==> src/rtl/pattern_det_pkg.sv <==
// Shared types and default sizing for the configurable serial pattern detector.
package pattern_det_pkg;

  localparam int unsigned PAT_W_DEF = 4;
  localparam int unsigned CNT_W_DEF = 8;

  typedef enum logic [1:0] {
    IDLE = 2'd0,
    RUN  = 2'd1,
    DONE = 2'd2
  } ctrl_state_t;

endpackage

==> src/rtl/pattern_shift_matcher.sv <==
// History shift register, fill counter and comparator; match_c flags a hit on the
// post-shift value so the controller can register it at the same edge.
module pattern_shift_matcher
  import pattern_det_pkg::*;
#(
  parameter int unsigned PAT_W = PAT_W_DEF
) (
  input  logic             clk,
  input  logic             rst,
  input  logic             clear,
  input  logic             shift,
  input  logic             x,
  input  logic [PAT_W-1:0] pattern,
  input  logic             overlap,
  output logic             match_c
);

  localparam int unsigned FILL_W = $clog2(PAT_W + 1);

  logic [PAT_W-1:0]  hist_q, hist_d;
  logic [FILL_W-1:0] fill_q, fill_d;

  // Fill saturates at PAT_W so a match needs a full window of fresh bits.
  always_comb begin
    hist_d  = {hist_q[PAT_W-2:0], x};
    fill_d  = (fill_q == FILL_W'(PAT_W)) ? fill_q : fill_q + FILL_W'(1);
    match_c = shift && (fill_d == FILL_W'(PAT_W)) && (hist_d == pattern);
  end

  always_ff @(posedge clk) begin
    if (rst || clear) begin
      hist_q <= '0;
      fill_q <= '0;
    end else if (shift) begin
      hist_q <= hist_d;
      fill_q <= (match_c && !overlap) ? '0 : fill_d;
    end
  end

endmodule

==> src/rtl/pattern_det_ctrl.sv <==
// Run controller for the serial pattern detector: config capture, IDLE/RUN/DONE
// sequencing, saturating match counter and registered status outputs.
module pattern_det_ctrl
  import pattern_det_pkg::*;
#(
  parameter int unsigned PAT_W = PAT_W_DEF,
  parameter int unsigned CNT_W = CNT_W_DEF
) (
  input  logic             clk,
  input  logic             rst,
  input  logic             cfg_valid,
  input  logic [PAT_W-1:0] cfg_pattern,
  input  logic [CNT_W-1:0] cfg_target,
  input  logic             cfg_overlap,
  output logic             cfg_ready,
  input  logic             start,
  input  logic             abort,
  input  logic             x,
  input  logic             x_valid,
  output logic             y,
  output logic             busy,
  output logic             done,
  output logic [CNT_W-1:0] match_cnt
);

  ctrl_state_t      state_q;
  logic [PAT_W-1:0] pattern_q;
  logic [CNT_W-1:0] target_q;
  logic             overlap_q;
  logic [CNT_W-1:0] cnt_q;
  logic             y_q, busy_q, done_q, ready_q;

  logic             launch_c, shift_c, match_c, hit_target_c;
  logic [CNT_W-1:0] cnt_inc_c;

  // Config beats start; abort suppresses both the shift and any match this cycle.
  always_comb begin
    launch_c     = ((state_q == IDLE) || (state_q == DONE)) && start && !cfg_valid;
    shift_c      = (state_q == RUN) && x_valid && !abort;
    cnt_inc_c    = (cnt_q == '1) ? cnt_q : cnt_q + CNT_W'(1);
    hit_target_c = (target_q != '0) && (cnt_inc_c == target_q);
  end

  pattern_shift_matcher #(
    .PAT_W (PAT_W)
  ) u_matcher (
    .clk     (clk),
    .rst     (rst),
    .clear   (launch_c),
    .shift   (shift_c),
    .x       (x),
    .pattern (pattern_q),
    .overlap (overlap_q),
    .match_c (match_c)
  );

  always_ff @(posedge clk) begin
    if (rst) begin
      state_q   <= IDLE;
      pattern_q <= '0;
      target_q  <= '0;
      overlap_q <= 1'b1;
      cnt_q     <= '0;
      y_q       <= 1'b0;
      busy_q    <= 1'b0;
      done_q    <= 1'b0;
      ready_q   <= 1'b1;
    end else begin
      y_q <= 1'b0;
      case (state_q)
        IDLE, DONE: begin
          if (cfg_valid) begin
            pattern_q <= cfg_pattern;
            target_q  <= cfg_target;
            overlap_q <= cfg_overlap;
          end else if (start) begin
            state_q <= RUN;
            cnt_q   <= '0;
            busy_q  <= 1'b1;
            done_q  <= 1'b0;
            ready_q <= 1'b0;
          end
        end
        RUN: begin
          if (abort) begin
            state_q <= IDLE;
            busy_q  <= 1'b0;
            ready_q <= 1'b1;
          end else if (match_c) begin
            y_q   <= 1'b1;
            cnt_q <= cnt_inc_c;
            if (hit_target_c) begin
              state_q <= DONE;
              busy_q  <= 1'b0;
              done_q  <= 1'b1;
              ready_q <= 1'b1;
            end
          end
        end
        default: begin
          state_q <= IDLE;
          busy_q  <= 1'b0;
          done_q  <= 1'b0;
          ready_q <= 1'b1;
        end
      endcase
    end
  end

  assign y         = y_q;
  assign busy      = busy_q;
  assign done      = done_q;
  assign cfg_ready = ready_q;
  assign match_cnt = cnt_q;

endmodule

==> config.mk <==
export PLATFORM = ihp-sg13g2
export DESIGN_NAME = pattern_det_ctrl
export DESIGN_NICKNAME = d
export VERILOG_FILES = /design/src/rtl/pattern_det_pkg.sv /design/src/rtl/pattern_shift_matcher.sv /design/src/rtl/pattern_det_ctrl.sv
export SDC_FILE = /design/constraint.sdc
export NUM_CORES = 1
export LEC_CHECK = 0
export BUFFER_PORTS_ARGS = -buffer_cell sg13g2_buf_2
export CAP_MARGIN = 40
export CORE_MARGIN = 20
export CORE_UTILIZATION = 53
export DETAILED_ROUTE_END_ITERATION = 10
export PLACE_DENSITY = 0.76
export SYNTH_ARGS = -nofsm -noshare
export SYNTH_HDL_FRONTEND = slang
export SYNTH_SLANG_ARGS = --single-unit
==> constraint.sdc <==
create_clock -name clk -period 3.24 [get_ports clk]
set_clock_uncertainty 0.1 [all_clocks]
set_input_delay 0.486 -clock clk [delete_from_list [all_inputs] [get_ports clk]]
set_output_delay 0.486 -clock clk [all_outputs]
set_load 0.02 [all_outputs]
# [Word level (Yosys, flattened, before mapping)]
# Cells that the tools add are included.
[totals] in_bits=20 out_inout_bits=12 regBits=33
[op_classes] reduce_logical=22 muxes=29 add_sub_neg=2 n_eq_ne=14 bitwise_logic=1
[op_table] op="2-to-1 mux 8 bit" n=5
[op_table] op="one-hot mux 8 bit (2 select lines)" n=1
[op_table] op="2-to-1 mux 1 bit" n=12
[op_table] op="2-to-1 mux 2 bit" n=5
[op_table] op="AND reduction 5 bit" n=2
[op_table] op="adder 8 x 1 -> 8 bit, second input constant" n=1
[op_table] op="== test 8 bit" n=1
[op_table] op="== test 8 bit, second input constant" n=1
[op_table] op="logical AND 1 bit" n=8
[op_table] op="inequality test 2 bit, second input constant" n=4
[op_table] op="nonzero test 8 bit" n=1
[op_table] op="== test 3 bit, second input constant" n=2
[op_table] op="2-to-1 mux 3 bit" n=2
[op_table] op="one-hot mux 1 bit (2 select lines)" n=3
[op_table] op="== test 4 bit" n=1
[op_table] op="one-hot mux 2 bit (2 select lines)" n=1
[op_table] op="AND reduction 4 bit" n=1
[op_table] op="adder 3 x 1 -> 3 bit, second input constant" n=1
[op_table] op="zero test 1 bit" n=3
[op_table] op="inequality test 3 x 2 -> 1 bit, second input constant" n=1
[op_table] op="inequality test 3 bit, second input constant" n=1
[op_table] op="OR reduction 3 bit" n=1
[op_table] op="== test 2 x 1 -> 1 bit, second input constant" n=1
[op_table] op="== test 2 bit, second input constant" n=1
[op_table] op="7 further kinds" n=8

# [Longest topological paths before layout]
# Gate-level depths: netlist (run 1).
[logic_depth] depth_word=8 mapped_depth=8 ltp_nobuf=6

# [Cells and area by module]
# A second synthesis (run 1) with hierarchy kept.
[hier_totals] cells_unflattened=227 hier_area_um2=3423.7
[by_module_without_submodules] module="pattern_det_ctrl" cells_each=187 n_inst=1 area_each_um2=2772.3
[by_module_without_submodules] module="pattern_shift_matcher" cells_each=40 n_inst=1 area_each_um2=651.4

# [Worst setup path after synthesis (run 1)]
# Ideal clock, no wire load.
[synth_timing] path_type="input to register" start="in x" end="reg state_q[0]" setup_time_ns=0.122 path_slack_ns=1.606 required_time_ns=3.018 stages=7 path_buffers=1 arrival_time_ns=1.412 cell_sequence="xor2_1 nor4_1 nand3_1 buf_1 nor3_1 and4_1 o21ai_1"
[synth_via] elab_chain_len=4
[synth_lines] element="start: declaration" line="pattern_det_ctrl.sv:18" rtl="input logic x,"
[synth_lines] element="== test 4 bit" line="pattern_shift_matcher.sv:27" rtl="match_c = shift && (fill_d == FILL_W'(PAT_W)) && (hist_d == pattern);"
[synth_lines] element="logical AND 1 bit" line="pattern_shift_matcher.sv:27"
[synth_lines] element="inequality test 3 x 2 -> 1 bit (no line)"
[synth_lines] element="AND reduction 4 bit (no line)"
[synth_lines] element="end signal: assignment" line="pattern_det_ctrl.sv:59" rtl="state_q <= IDLE;"
[synth_lines] element="end signal: assignment" line="pattern_det_ctrl.sv:77" rtl="state_q <= RUN;"
[synth_lines] element="end signal: assignment" line="pattern_det_ctrl.sv:86" rtl="state_q <= IDLE;"
[synth_lines] element="end: declaration" line="pattern_det_ctrl.sv:26" rtl="ctrl_state_t state_q;"
# No other way between the ends.
# A chain may end at the register's enable or synchronous reset.

# [Worst setup path after layout (run 1)]
[layout_timing] start="reg cnt_q[0], in the netlist match_cnt[0]" end="reg done_q, in the netlist done"
[layout_via] elab_chain_len=6
[layout_lines] element="start: declaration" line="pattern_det_ctrl.sv:30" rtl="logic [CNT_W-1:0] cnt_q;"
[layout_lines] element="start signal: assignment" line="pattern_det_ctrl.sv:91" rtl="cnt_q <= cnt_inc_c;"
[layout_lines] element="adder 8 x 1 -> 8 bit or == test 8 bit (tied branches)" line="pattern_det_ctrl.sv:40" rtl="cnt_inc_c = (cnt_q == '1) ? cnt_q : cnt_q + CNT_W'(1);"
[layout_lines] element="2-to-1 mux 8 bit (*)" line="pattern_det_ctrl.sv:40"
[layout_lines] element="== test 8 bit (*)" line="pattern_det_ctrl.sv:41" rtl="hit_target_c = (target_q != '0) && (cnt_inc_c == target_q);"
[layout_lines] element="logical AND 1 bit (*)" line="pattern_det_ctrl.sv:41"
[layout_lines] element="inequality test 2 bit (no line) (*)"
[layout_lines] element="AND reduction 5 bit (no line) (*)"
[layout_lines] element="end signal: assignment" line="pattern_det_ctrl.sv:66" rtl="done_q <= 1'b0;"
[layout_lines] element="end signal: assignment" line="pattern_det_ctrl.sv:80" rtl="done_q <= 1'b0;"
[layout_lines] element="end signal: assignment" line="pattern_det_ctrl.sv:95" rtl="done_q <= 1'b1;"
[layout_lines] element="end: declaration" line="pattern_det_ctrl.sv:31" rtl="logic y_q, busy_q, done_q, ready_q;"
# Every way passes the cells marked *; elsewhere a longest branch is shown, timed or not.

==> impl_metrics.toml, run 1 <==
[status]
outcome = "finished, final reports clean"

[worst_setup_path]
worstPathArrival_ns = 1.71
timing.critical_path.from_type = "register"
worstPathMaxFanout = 8
cp.required_ns = 3.22
category_of_the_worst_setup_path_capture_point = "register"
worst-r2r-setup-slack_ns = 1.50
critPathKind = "reg -> reg"

[floorplan]
chipHeight_microns = 122
die-area_sq_um = 15000
number_of_top_level_pins = 32
placeable_core_area_sq_um = 6520
tap-cell-count = 0
die_width_microns = 122
placement_rows = 21
start_util_pct = 55.2

[logic_synthesis]
yosys_register_bits = 32
synthDominantCellAreaShare_pct = 43.6
ys.warnings.count = 1
biggest_area_contributors_in_the_synthesized_netlist = "dfrbpq_1, nand2_1, a21oi_1"
synth.lib_cells_used.distinct = 30
synth_simple_gate_area_share_pct = 33.9
post_synth.cell_area_avg_sq_um = 14.7
synthCells = 245
synth_compound_area_share_pct = 13.8
yosys.area.top_type = "dfrbpq_1"
mappedNetlistArea_sq_um = 3600
synth-seq-area-share_pct = 43.6
synth_comb_area_leader = "simple AND/OR/NAND/NOR gates"
synthMuxAreaShare_pct = 1.51
yosys.area_share.xor_xnor_pct = 2.42

[timing]
grt_setup_unrepaired = "false"
finalSetupTns_ns = 0
worstMarginPinSlew_ns = 0.356
finalWorstSetupSlack_ns = 1.50
final_setup_fails = 0
drv_fanout = 0
hold_slack_final_ns = 0.205
finalCritPeriodShare_pct = 53.6
post-route-min-period_ns = 1.74
hold_viol = 0
max_freq_mhz = 576
drv_slew = 0
maxSlewHeadroom_pct = 85.8

[global_route]
grt_max_degree = 9
grt_antenna_before_repair = 0
grt_use_total_pct = 6.53
number_of_global_route_vias_before_repair = 1862
grt_overflow = 0
wire_length_of_the_first_global_routing_pass_microns = 10700

[placement]
gp_congestion = 0.508
numPortBuffers = 31
place_ws_ns = 1.32
placed_cell_area_sq_um = 4080
place_hpwl_microns = 5100

[detailed_routing]
total_drc_errors_in_the_routed_layout = 0
vias = 1830
wl_metal3_microns = 3030
drt.antenna.violating_nets = 0
vias_per_cell = 5.75
drt_iter0_markers = 52
detail_route.wirelength_microns = 6440
metal4WireLength_microns = 150
drt_pass1_iterations = 4
length_of_routed_wiring_on_metal2_microns = 3260
detail_route.wl_per_cell_microns = 20.3

[power_and_ir_drop]
report.power.total_uw = 792
power.ir.vdd_worst_mv = 2.18
power.density_nw_per_um2 = 188
leakagePower_nw = 159

[clock_network]
ctsHtreeMaxLevel = 3
tritoncts = "done"
clock_sinks = 32
cts_made_buffers = 9
clkTransAtPathRegs_ns = 0.04
hold_buffers = 0
cts.path.max_buffers = 2
post_cts.resized_instances = 0
worst_skew_pair_later_pin_latency_ns = 0.22
buffer_count_from_post_cts_setup_fixing = 0
clk_root_buffer_cell = "buf_4"

[flow_run]
drv_cap = 0

[layout]
nNetsFinal = 340
layout-area-overhead-vs-synth_pct = 17.0
antenna_cells = 0
mostFrequentLayoutCell = "nand2_1"
most-common-layout-cells = "nand2_1, dfrbpq_1, tiehi, buf_2, a21oi_1"
post_route_cells_drive_above_1_share_pct = 13.8
post_route_standard_cell_area_excluding_fillers_sq_um = 4210

[worst_hold_path]
hold_path.class = "reg -> reg"
==> cells by family after synthesis <==
| family | count (synthesis) |
|---|---|
| compound gates | 51 |
| flops | 32 |
| other cells | 1 |
| simple gates | 133 |
| xor+xnor | 6 |
| mux | 3 |
| buf+inv | 19 |
==> metal layers <==
metal | part of all wire (%) | global-route usage [%] | up-vias
Metal5 | 0 | 0 | -
Metal4 | 2.3 | 0 | 0
Metal3 | 47 | 10.9 | 31
Metal2 | 51 | 15.8 | 804
Metal1 | - | - | 995
==> worst max-delay path, stage by stage, from the launching register on <==
cell and delay (ns):
dfrbpq_1 0.18, buf_1 0.15, nand3_1 0.31, a21oi_1 0.20, or3_1 0.14, and4_1 0.14, nand4_1 0.21, a221oi_1 0.17
==> path summary, 6_finish.rpt <==
path,start,to,depth (start not counted)
setup / recovery,match_cnt[0],done,7
hold / removal,target_q[7],target_q[7],2
setup reg to reg,match_cnt[0],done,7
hold reg to reg,target_q[7],target_q[7],2
==> state kept, by name, summed over array words and instances (netlist names), 2 cells and up <==
signal / cells
target_q: 8
state_q: 2
u_matcher.fill_q: 3
u_matcher.hist_q: 3
match_cnt: 8
pattern_q: 4
==> where the power goes <==
part	switching [mW]	total, mW	internal, mW
clock network	0.0866	0.188	0.101
logic	0.0296	0.0524	0.0228
registers	0.00629	0.551	0.545
total	0.122	0.792	0.669
==> synth_stat cells <==
master and n:
mux2_1 3, buf_1 8, nand2b_1 9, a21oi_1 27, a21o_1 1, dfrbpq_1 32
a221oi_1 4, nor2b_1 10, or2_1 5, nor4_2 1, xor2_1 6, buf_2 3
nor3_2 2, nand2_1 44, nand4_1 6, and4_1 9, buf_8 2, and3_2 1
and3_1 1, nand3b_1 2, inv_1 6, and2_1 6, or3_1 3, nand3_1 7
nor2_1 14, nor3_1 10, tiehi 1, o21ai_1 14, nor4_1 3, a22oi_1 5
==> area by class of cell <==
class                           instances  area (sq um)
Timing Repair Buffer                   46           390
Multi-Input combinational cell        193          1860
Sequential cell                        32          1570
Inverter                                6          32.7
Clock buffer                            9           131
Tie cell                               32           232
Fill cell                             351          2300
==> per-stage QoR <==
step / cells / util [%]
after floorplan: 276 / -
after global placement: 309 / 62.6
after detailed placement: 309 / 62.6
after CTS: 318 / 64.6
after global routing: 318 / 64.6
final: 318 / 64.6
Note: power is estimated with default switching activity, not from simulation.
==> run 2: changes to the inputs <==
--- a/config.mk
+++ b/config.mk
@@ -8,9 +8,9 @@
 export BUFFER_PORTS_ARGS = -buffer_cell sg13g2_buf_2
 export CAP_MARGIN = 40
 export CORE_MARGIN = 20
-export CORE_UTILIZATION = 53
+export CORE_UTILIZATION = 52
 export DETAILED_ROUTE_END_ITERATION = 10
-export PLACE_DENSITY = 0.76
+export PLACE_DENSITY = 0.78
 export SYNTH_ARGS = -nofsm -noshare
 export SYNTH_HDL_FRONTEND = slang
 export SYNTH_SLANG_ARGS = --single-unit
==> constraint.sdc (replaced) <==
create_clock -name clk -period 1.5 [get_ports clk]
set_clock_uncertainty 0.1 [all_clocks]
set_input_delay 0.225 -clock clk [delete_from_list [all_inputs] [get_ports clk]]
set_output_delay 0.225 -clock clk [all_outputs]
set_load 0.02 [all_outputs]
==> impl_metrics.toml, run 2 (synthesis results as in run 1) <==
[global_route]
number_of_global_route_vias_before_repair = 1956
grt_use_total_pct = 6.55
gr-usage-metal3_pct = 9.93
grt_antenna_before_repair = 0
grt_max_degree = 9
grt_overflow = 0
grt.metal2_usage_pct = 17.2
use_metal4_pct = 0
globalRoute.busiestLayer = "Metal2"
wire_length_of_the_first_global_routing_pass_microns = 11400

[worst_setup_path]
timing.critical_path.from_type = "register"
cp_common_cell = "and4_1"
worstPathArrival_ns = 1.44
crit_chain = "buf_2 -> and4_1 -> a21oi_2 -> o21ai_1 -> and4_1 -> nand4_1 -> buf_1 -> a21oi_1"
cp_slowest_stage_delay_ns = 0.20
reg2reg_depth = 8
critPathKind = "reg -> reg"
worstPathMaxFanout = 4
category_of_the_worst_setup_path_capture_point = "register"
cpLargestDelayFamily = "simple AND/OR/NAND/NOR gates"
worst-r2r-setup-slack_ns = 0.06
crit_reg_reg_endpoint = "state_q[1]"
slowest_stage = "dfrbpq_2"
cp.required_ns = 1.49
critPathBufInv = 2
crit-reg2reg-launch = "match_cnt[6]"
worstSetupPathDepth = 8

[timing]
max_freq_mhz = 694
drv_fanout = 0
post-route-min-period_ns = 1.44
grt_setup_unrepaired = "true"
hold_slack_final_ns = 0.0726
final_setup_fails = 0
drv_slew = 0
finalCritPeriodShare_pct = 96.1
maxSlewHeadroom_pct = 86.9
hold_viol = 0
worstMarginPinSlew_ns = 0.329

[power_and_ir_drop]
p_int_mw = 1.45
power.ir.vdd_worst_mv = 3.10
report.power.total_mw = 1.73
leakagePower_nw = 145
portion_of_total_power_attributed_to_combinational_logic_pct = 7.5
p_sw_share_pct = 16.1
power.density_nw_per_um2 = 378
clock_power_share_pct = 23.8
pwr-share-seq_pct = 68.7
switchingPower_uw = 278

[layout]
seqCellArea_sq_um = 1580
layout-area-overhead-vs-synth_pct = 27.4
antenna_cells = 0
nNetsFinal = 379
post_route_cells_drive_above_1_share_pct = 17.6
mostFrequentLayoutCell = "buf_1"
final-instance-count-excl-fill = 357
nFillCells = 337
multi_input_comb_area_sq_um = 1880
most-common-layout-cells = "buf_1, nand2_1, buf_2, tiehi"

[floorplan]
placeable_core_area_sq_um = 6550
die-area_sq_um = 15200
number_of_top_level_pins = 32
tap-cell-count = 0
die_width_microns = 123
start_util_pct = 54.9
placement_rows = 21
chipHeight_microns = 123

[clock_network]
ctsHtreeMaxLevel = 3
cts_made_buffers = 9
cts.path.max_buffers = 2
tritoncts = "done"
clock_sinks = 32
clk_root_buffer_cell = "buf_4"
clkTransAtPathRegs_ns = 0.04
worst_skew_pair_later_pin_latency_ns = 0.22

[status]
outcome = "finished, final reports clean"

[detailed_routing]
drt_iter0_markers = 84
vias = 2017
drt_pass1_iterations = 4
detail_route.wl_per_cell_microns = 20.4
vias_per_cell = 5.65
drt.antenna.violating_nets = 0
total_drc_errors_in_the_routed_layout = 0
detail_route.wirelength_microns = 7300

[placement]
gp_congestion = 0.506
place_hpwl_microns = 5550
total_instance_count_after_detailed_placement = 332
numPortBuffers = 31

[worst_hold_path]
min_to = "pattern_q[2]"
holdCritStartpoint = "cfg_pattern[2]"
hold_path.class = "in -> reg"
hold_depth = 3

[flow_run]
drv_cap = 0
## run 2: final cells by class
cell class / instances / share of cell area (%)
multi-input cells: 193 / 41.0
flip-flops and latches: 32 / 34.5
repair buffers: 85 / 15.9
tie cells: 32 / 5.07
clock buffers: 9 / 2.85
inverters: 6 / 0.752
## run 2: worst register-to-register path, stage delays in order, from the launching register on
cell      delay (ns)
dfrbpq_2        0.20
buf_2           0.09
and4_1          0.18
a21oi_2         0.07
o21ai_1         0.14
and4_1          0.17
nand4_1         0.18
buf_1           0.12
a21oi_1         0.06
## run 2: worst max path at each step
stage,slack (ns),end,start
floorplan,0.03,done,match_cnt[1]
global placement,-0.06,done,match_cnt[4]
detailed placement,-0.06,done,x
CTS,0.002,state_q[1],match_cnt[4]
global route,-0.01,done,match_cnt[2]
finish,0.06,state_q[1],match_cnt[6]
## run 2: per-layer routing
| metal | up-vias | part of all wire [%] | routed length, microns |
|---|---|---|---|
| Metal2 | 865 | 52 | 3790 |
| Metal1 | 1084 | - | - |
| Metal5 | - | 0 | 0 |
| Metal3 | 68 | 42 | 3100 |
| Metal4 | 0 | 5.6 | 410 |
## run 2: repair_timing
item                                    4_1_cts  5_1_grt
hold buffers                                  0        0
setup buffers                                 4       14
resized for setup                             0       17
endpoints found under the setup margin        2        9
pin swaps                                     2       12
## run 2: metrics by stage
step | setup TNS [ns] | instance area [sq um] | setup slack [ns] | util [%]
detailed placement | -0.152 | 4250 | -0.0642 | 64.9
CTS | 0 | 4410 | 0.00176 | 67.4
floorplan | 0 | 3820 | 0.0303 | -
global placement | -0.0719 | 4250 | -0.0624 | 64.9
finish | 0 | 4580 | 0.0581 | 70.0
global route | -0.0607 | 4580 | -0.0149 | 70.0
## run 2: power by group through the flow
stage / registers (mW) / logic, mW / clock network [mW]
floorplan: 1.20 / 0.0726 / 0
global placement: 1.20 / 0.118 / 0
detailed placement: 1.20 / 0.121 / 0
CTS: 1.19 / 0.121 / 0.428
global route: 1.19 / 0.144 / 0.460
finish: 1.19 / 0.130 / 0.413
==> run 3: changes to the inputs <==
--- a/config.mk
+++ b/config.mk
@@ -11,6 +11,7 @@
 export CORE_UTILIZATION = 52
 export DETAILED_ROUTE_END_ITERATION = 10
 export PLACE_DENSITY = 0.78
+export SLEW_MARGIN = 30
 export SYNTH_ARGS = -nofsm -noshare
 export SYNTH_HDL_FRONTEND = slang
 export SYNTH_SLANG_ARGS = --single-unit
==> constraint.sdc (replaced) <==
create_clock -name clk -period 1.5 [get_ports clk]
set_clock_uncertainty 0.1 [all_clocks]
set_input_delay 0.225 -clock clk [delete_from_list [all_inputs] [get_ports clk]]
set_output_delay 0.225 -clock clk [all_outputs]
set_load 0.05 [all_outputs]
==> impl_metrics.toml, run 3 (synthesis results as in run 1) <==
[layout]
nFillCells = 340
post_route_cells_drive_above_1_share_pct = 19.3
final-instance-count-excl-fill = 357
nNetsFinal = 372
antenna_cells = 0
mostFrequentLayoutCell = "buf_1"
finalCoreUtilization_pct = 70.0
most-common-layout-cells = "buf_1, nand2_1, buf_2, tiehi, a21oi_1"
layout-area-overhead-vs-synth_pct = 27.5

[clock_network]
clkTransAtPathRegs_ns = 0.04
cts_made_buffers = 9
clock_sinks = 32
worst_skew_pair_later_pin_latency_ns = 0.22
clk_root_buffer_cell = "buf_4"
cts.path.max_buffers = 2
ctsHtreeMaxLevel = 3
tritoncts = "done"
hold_buffers = 0

[timing]
final_setup_fails = 0
finalCritPeriodShare_pct = 99.3
drv_slew = 0
worstMarginPinSlew_ns = 0.296
hold_viol = 0
maxSlewHeadroom_pct = 88.2
hold_slack_final_ns = 0.0729
post-route-min-period_ns = 1.49
finalWorstSetupSlack_ns = 0.0101
max_freq_mhz = 671
drv_fanout = 0
grt_setup_unrepaired = "true"

[worst_setup_path]
category_of_the_worst_setup_path_capture_point = "register"
crit_reg_reg_endpoint = "done"
worstPathMaxFanout = 5
cp_common_cell = "nand4_1"
worst_setup_path_endpoint = "done"
cp_slowest_stage_delay_ns = 0.21
timing.critical_path.from_type = "register"
reg2reg_depth = 7
worst_setup_path_startpoint = "match_cnt[0]"
critPathBufInv = 1
slowest_stage = "dfrbpq_2"
worst-r2r-setup-slack_ns = 0.01
cp.required_ns = 1.47
crit-reg2reg-launch = "match_cnt[0]"
worstPathArrival_ns = 1.46
critPathKind = "reg -> reg"
worstSetupPathDepth = 7
cpLargestDelayFamily = "simple AND/OR/NAND/NOR gates"
crit_chain = "nand4_1 -> buf_2 -> nor3_2 -> or3_1 -> and4_1 -> nand4_1 -> a221oi_1"

[floorplan]
die_width_microns = 123
die-area_sq_um = 15200
number_of_top_level_pins = 32
tap-cell-count = 0
placeable_core_area_sq_um = 6550
chipHeight_microns = 123
placement_rows = 21
start_util_pct = 54.9

[detailed_routing]
length_of_routed_wiring_on_metal2_microns = 3900
vias = 2032
drt_iter0_markers = 84
detail_route.wl_per_cell_microns = 20.9
vias_per_cell = 5.69
metal4WireLength_microns = 268
route.top_layer_used = "Metal5"
total_drc_errors_in_the_routed_layout = 0
drt_pass1_iterations = 4
wl_metal3_microns = 3270
detail_route.wirelength_microns = 7450
drt.antenna.violating_nets = 0

[placement]
total_instance_count_after_detailed_placement = 328
numPortBuffers = 31
place_hpwl_microns = 5620
place_ws_ns = -0.0196
gp_congestion = 0.502

[power_and_ir_drop]
power.density_nw_per_um2 = 394
leakagePower_nw = 141
report.power.total_mw = 1.81
power.ir.vdd_worst_mv = 2.36

[status]
outcome = "finished, final reports clean"

[global_route]
number_of_global_route_vias_before_repair = 2006
grt_overflow = 0
wire_length_of_the_first_global_routing_pass_microns = 11600
grt_use_total_pct = 6.66
grt_max_degree = 9
grt_antenna_before_repair = 0

[worst_hold_path]
hold_path.class = "in -> reg"

[flow_run]
drv_cap = 0
-- run 3: layout make-up --
type | count | area (sq um) | share of cell area (%)
Multi-Input combinational cell | 193 | 1880 | 41.1
Sequential cell | 32 | 1580 | 34.5
Timing Repair Buffer | 78 | 673 | 14.7
Tie cell | 32 | 232 | 5.06
Clock buffer | 16 | 181 | 3.96
Inverter | 6 | 34.5 | 0.752
-- run 3: how the worst min path moves through the flow --
stage	from	to	slack (ns)	cells after the start
2_1_floorplan	target_q[7]	target_q[7]	0.18	2
3_3_place_gp	target_q[7]	target_q[7]	0.19	2
3_5_place_dp	target_q[7]	target_q[7]	0.20	2
4_1_cts	cfg_target[6]	target_q[6]	0.06	3
5_1_grt	cfg_target[6]	target_q[6]	0.05	3
6_report	cfg_target[6]	target_q[6]	0.07	3
-- run 3: worst reg2reg max path, stage delays in order, from the launching register on --
cell and delay (ns):
dfrbpq_2 0.21, nand4_1 0.16, buf_2 0.13, nor3_2 0.08, or3_1 0.12, and4_1 0.16
nand4_1 0.20, a221oi_1 0.19
-- run 3: power by group --
group / internal, mW / switching (mW) / total (mW)
Sequential: 1.18 / 0.0127 / 1.19
Combinational: 0.0553 / 0.0756 / 0.131
Clock: 0.272 / 0.215 / 0.487
-- run 3: per-stage QoR --
step | cell area (sq um) | TNS (ns)
after floorplan | 3830 | -0.0395
after global placement | 4250 | 0
after detailed placement | 4250 | -0.0196
after CTS | 4430 | 0
after global routing | 4590 | -0.116
final | 4590 | 0
-- run 3: routing by layer --
| metal | track usage [%] | vias up |
|---|---|---|
| Metal5 | 0 | - |
| Metal4 | 0 | 2 |
| Metal3 | 10.7 | 65 |
| Metal2 | 16.7 | 896 |
| Metal1 | - | 1069 |
-- run 3: what timing repair did --
item                       4_1_cts  5_1_grt
pin swaps                        1       10
setup buffers                    0       13
resized for setup                0       15
setup endpoints to repair        1       10
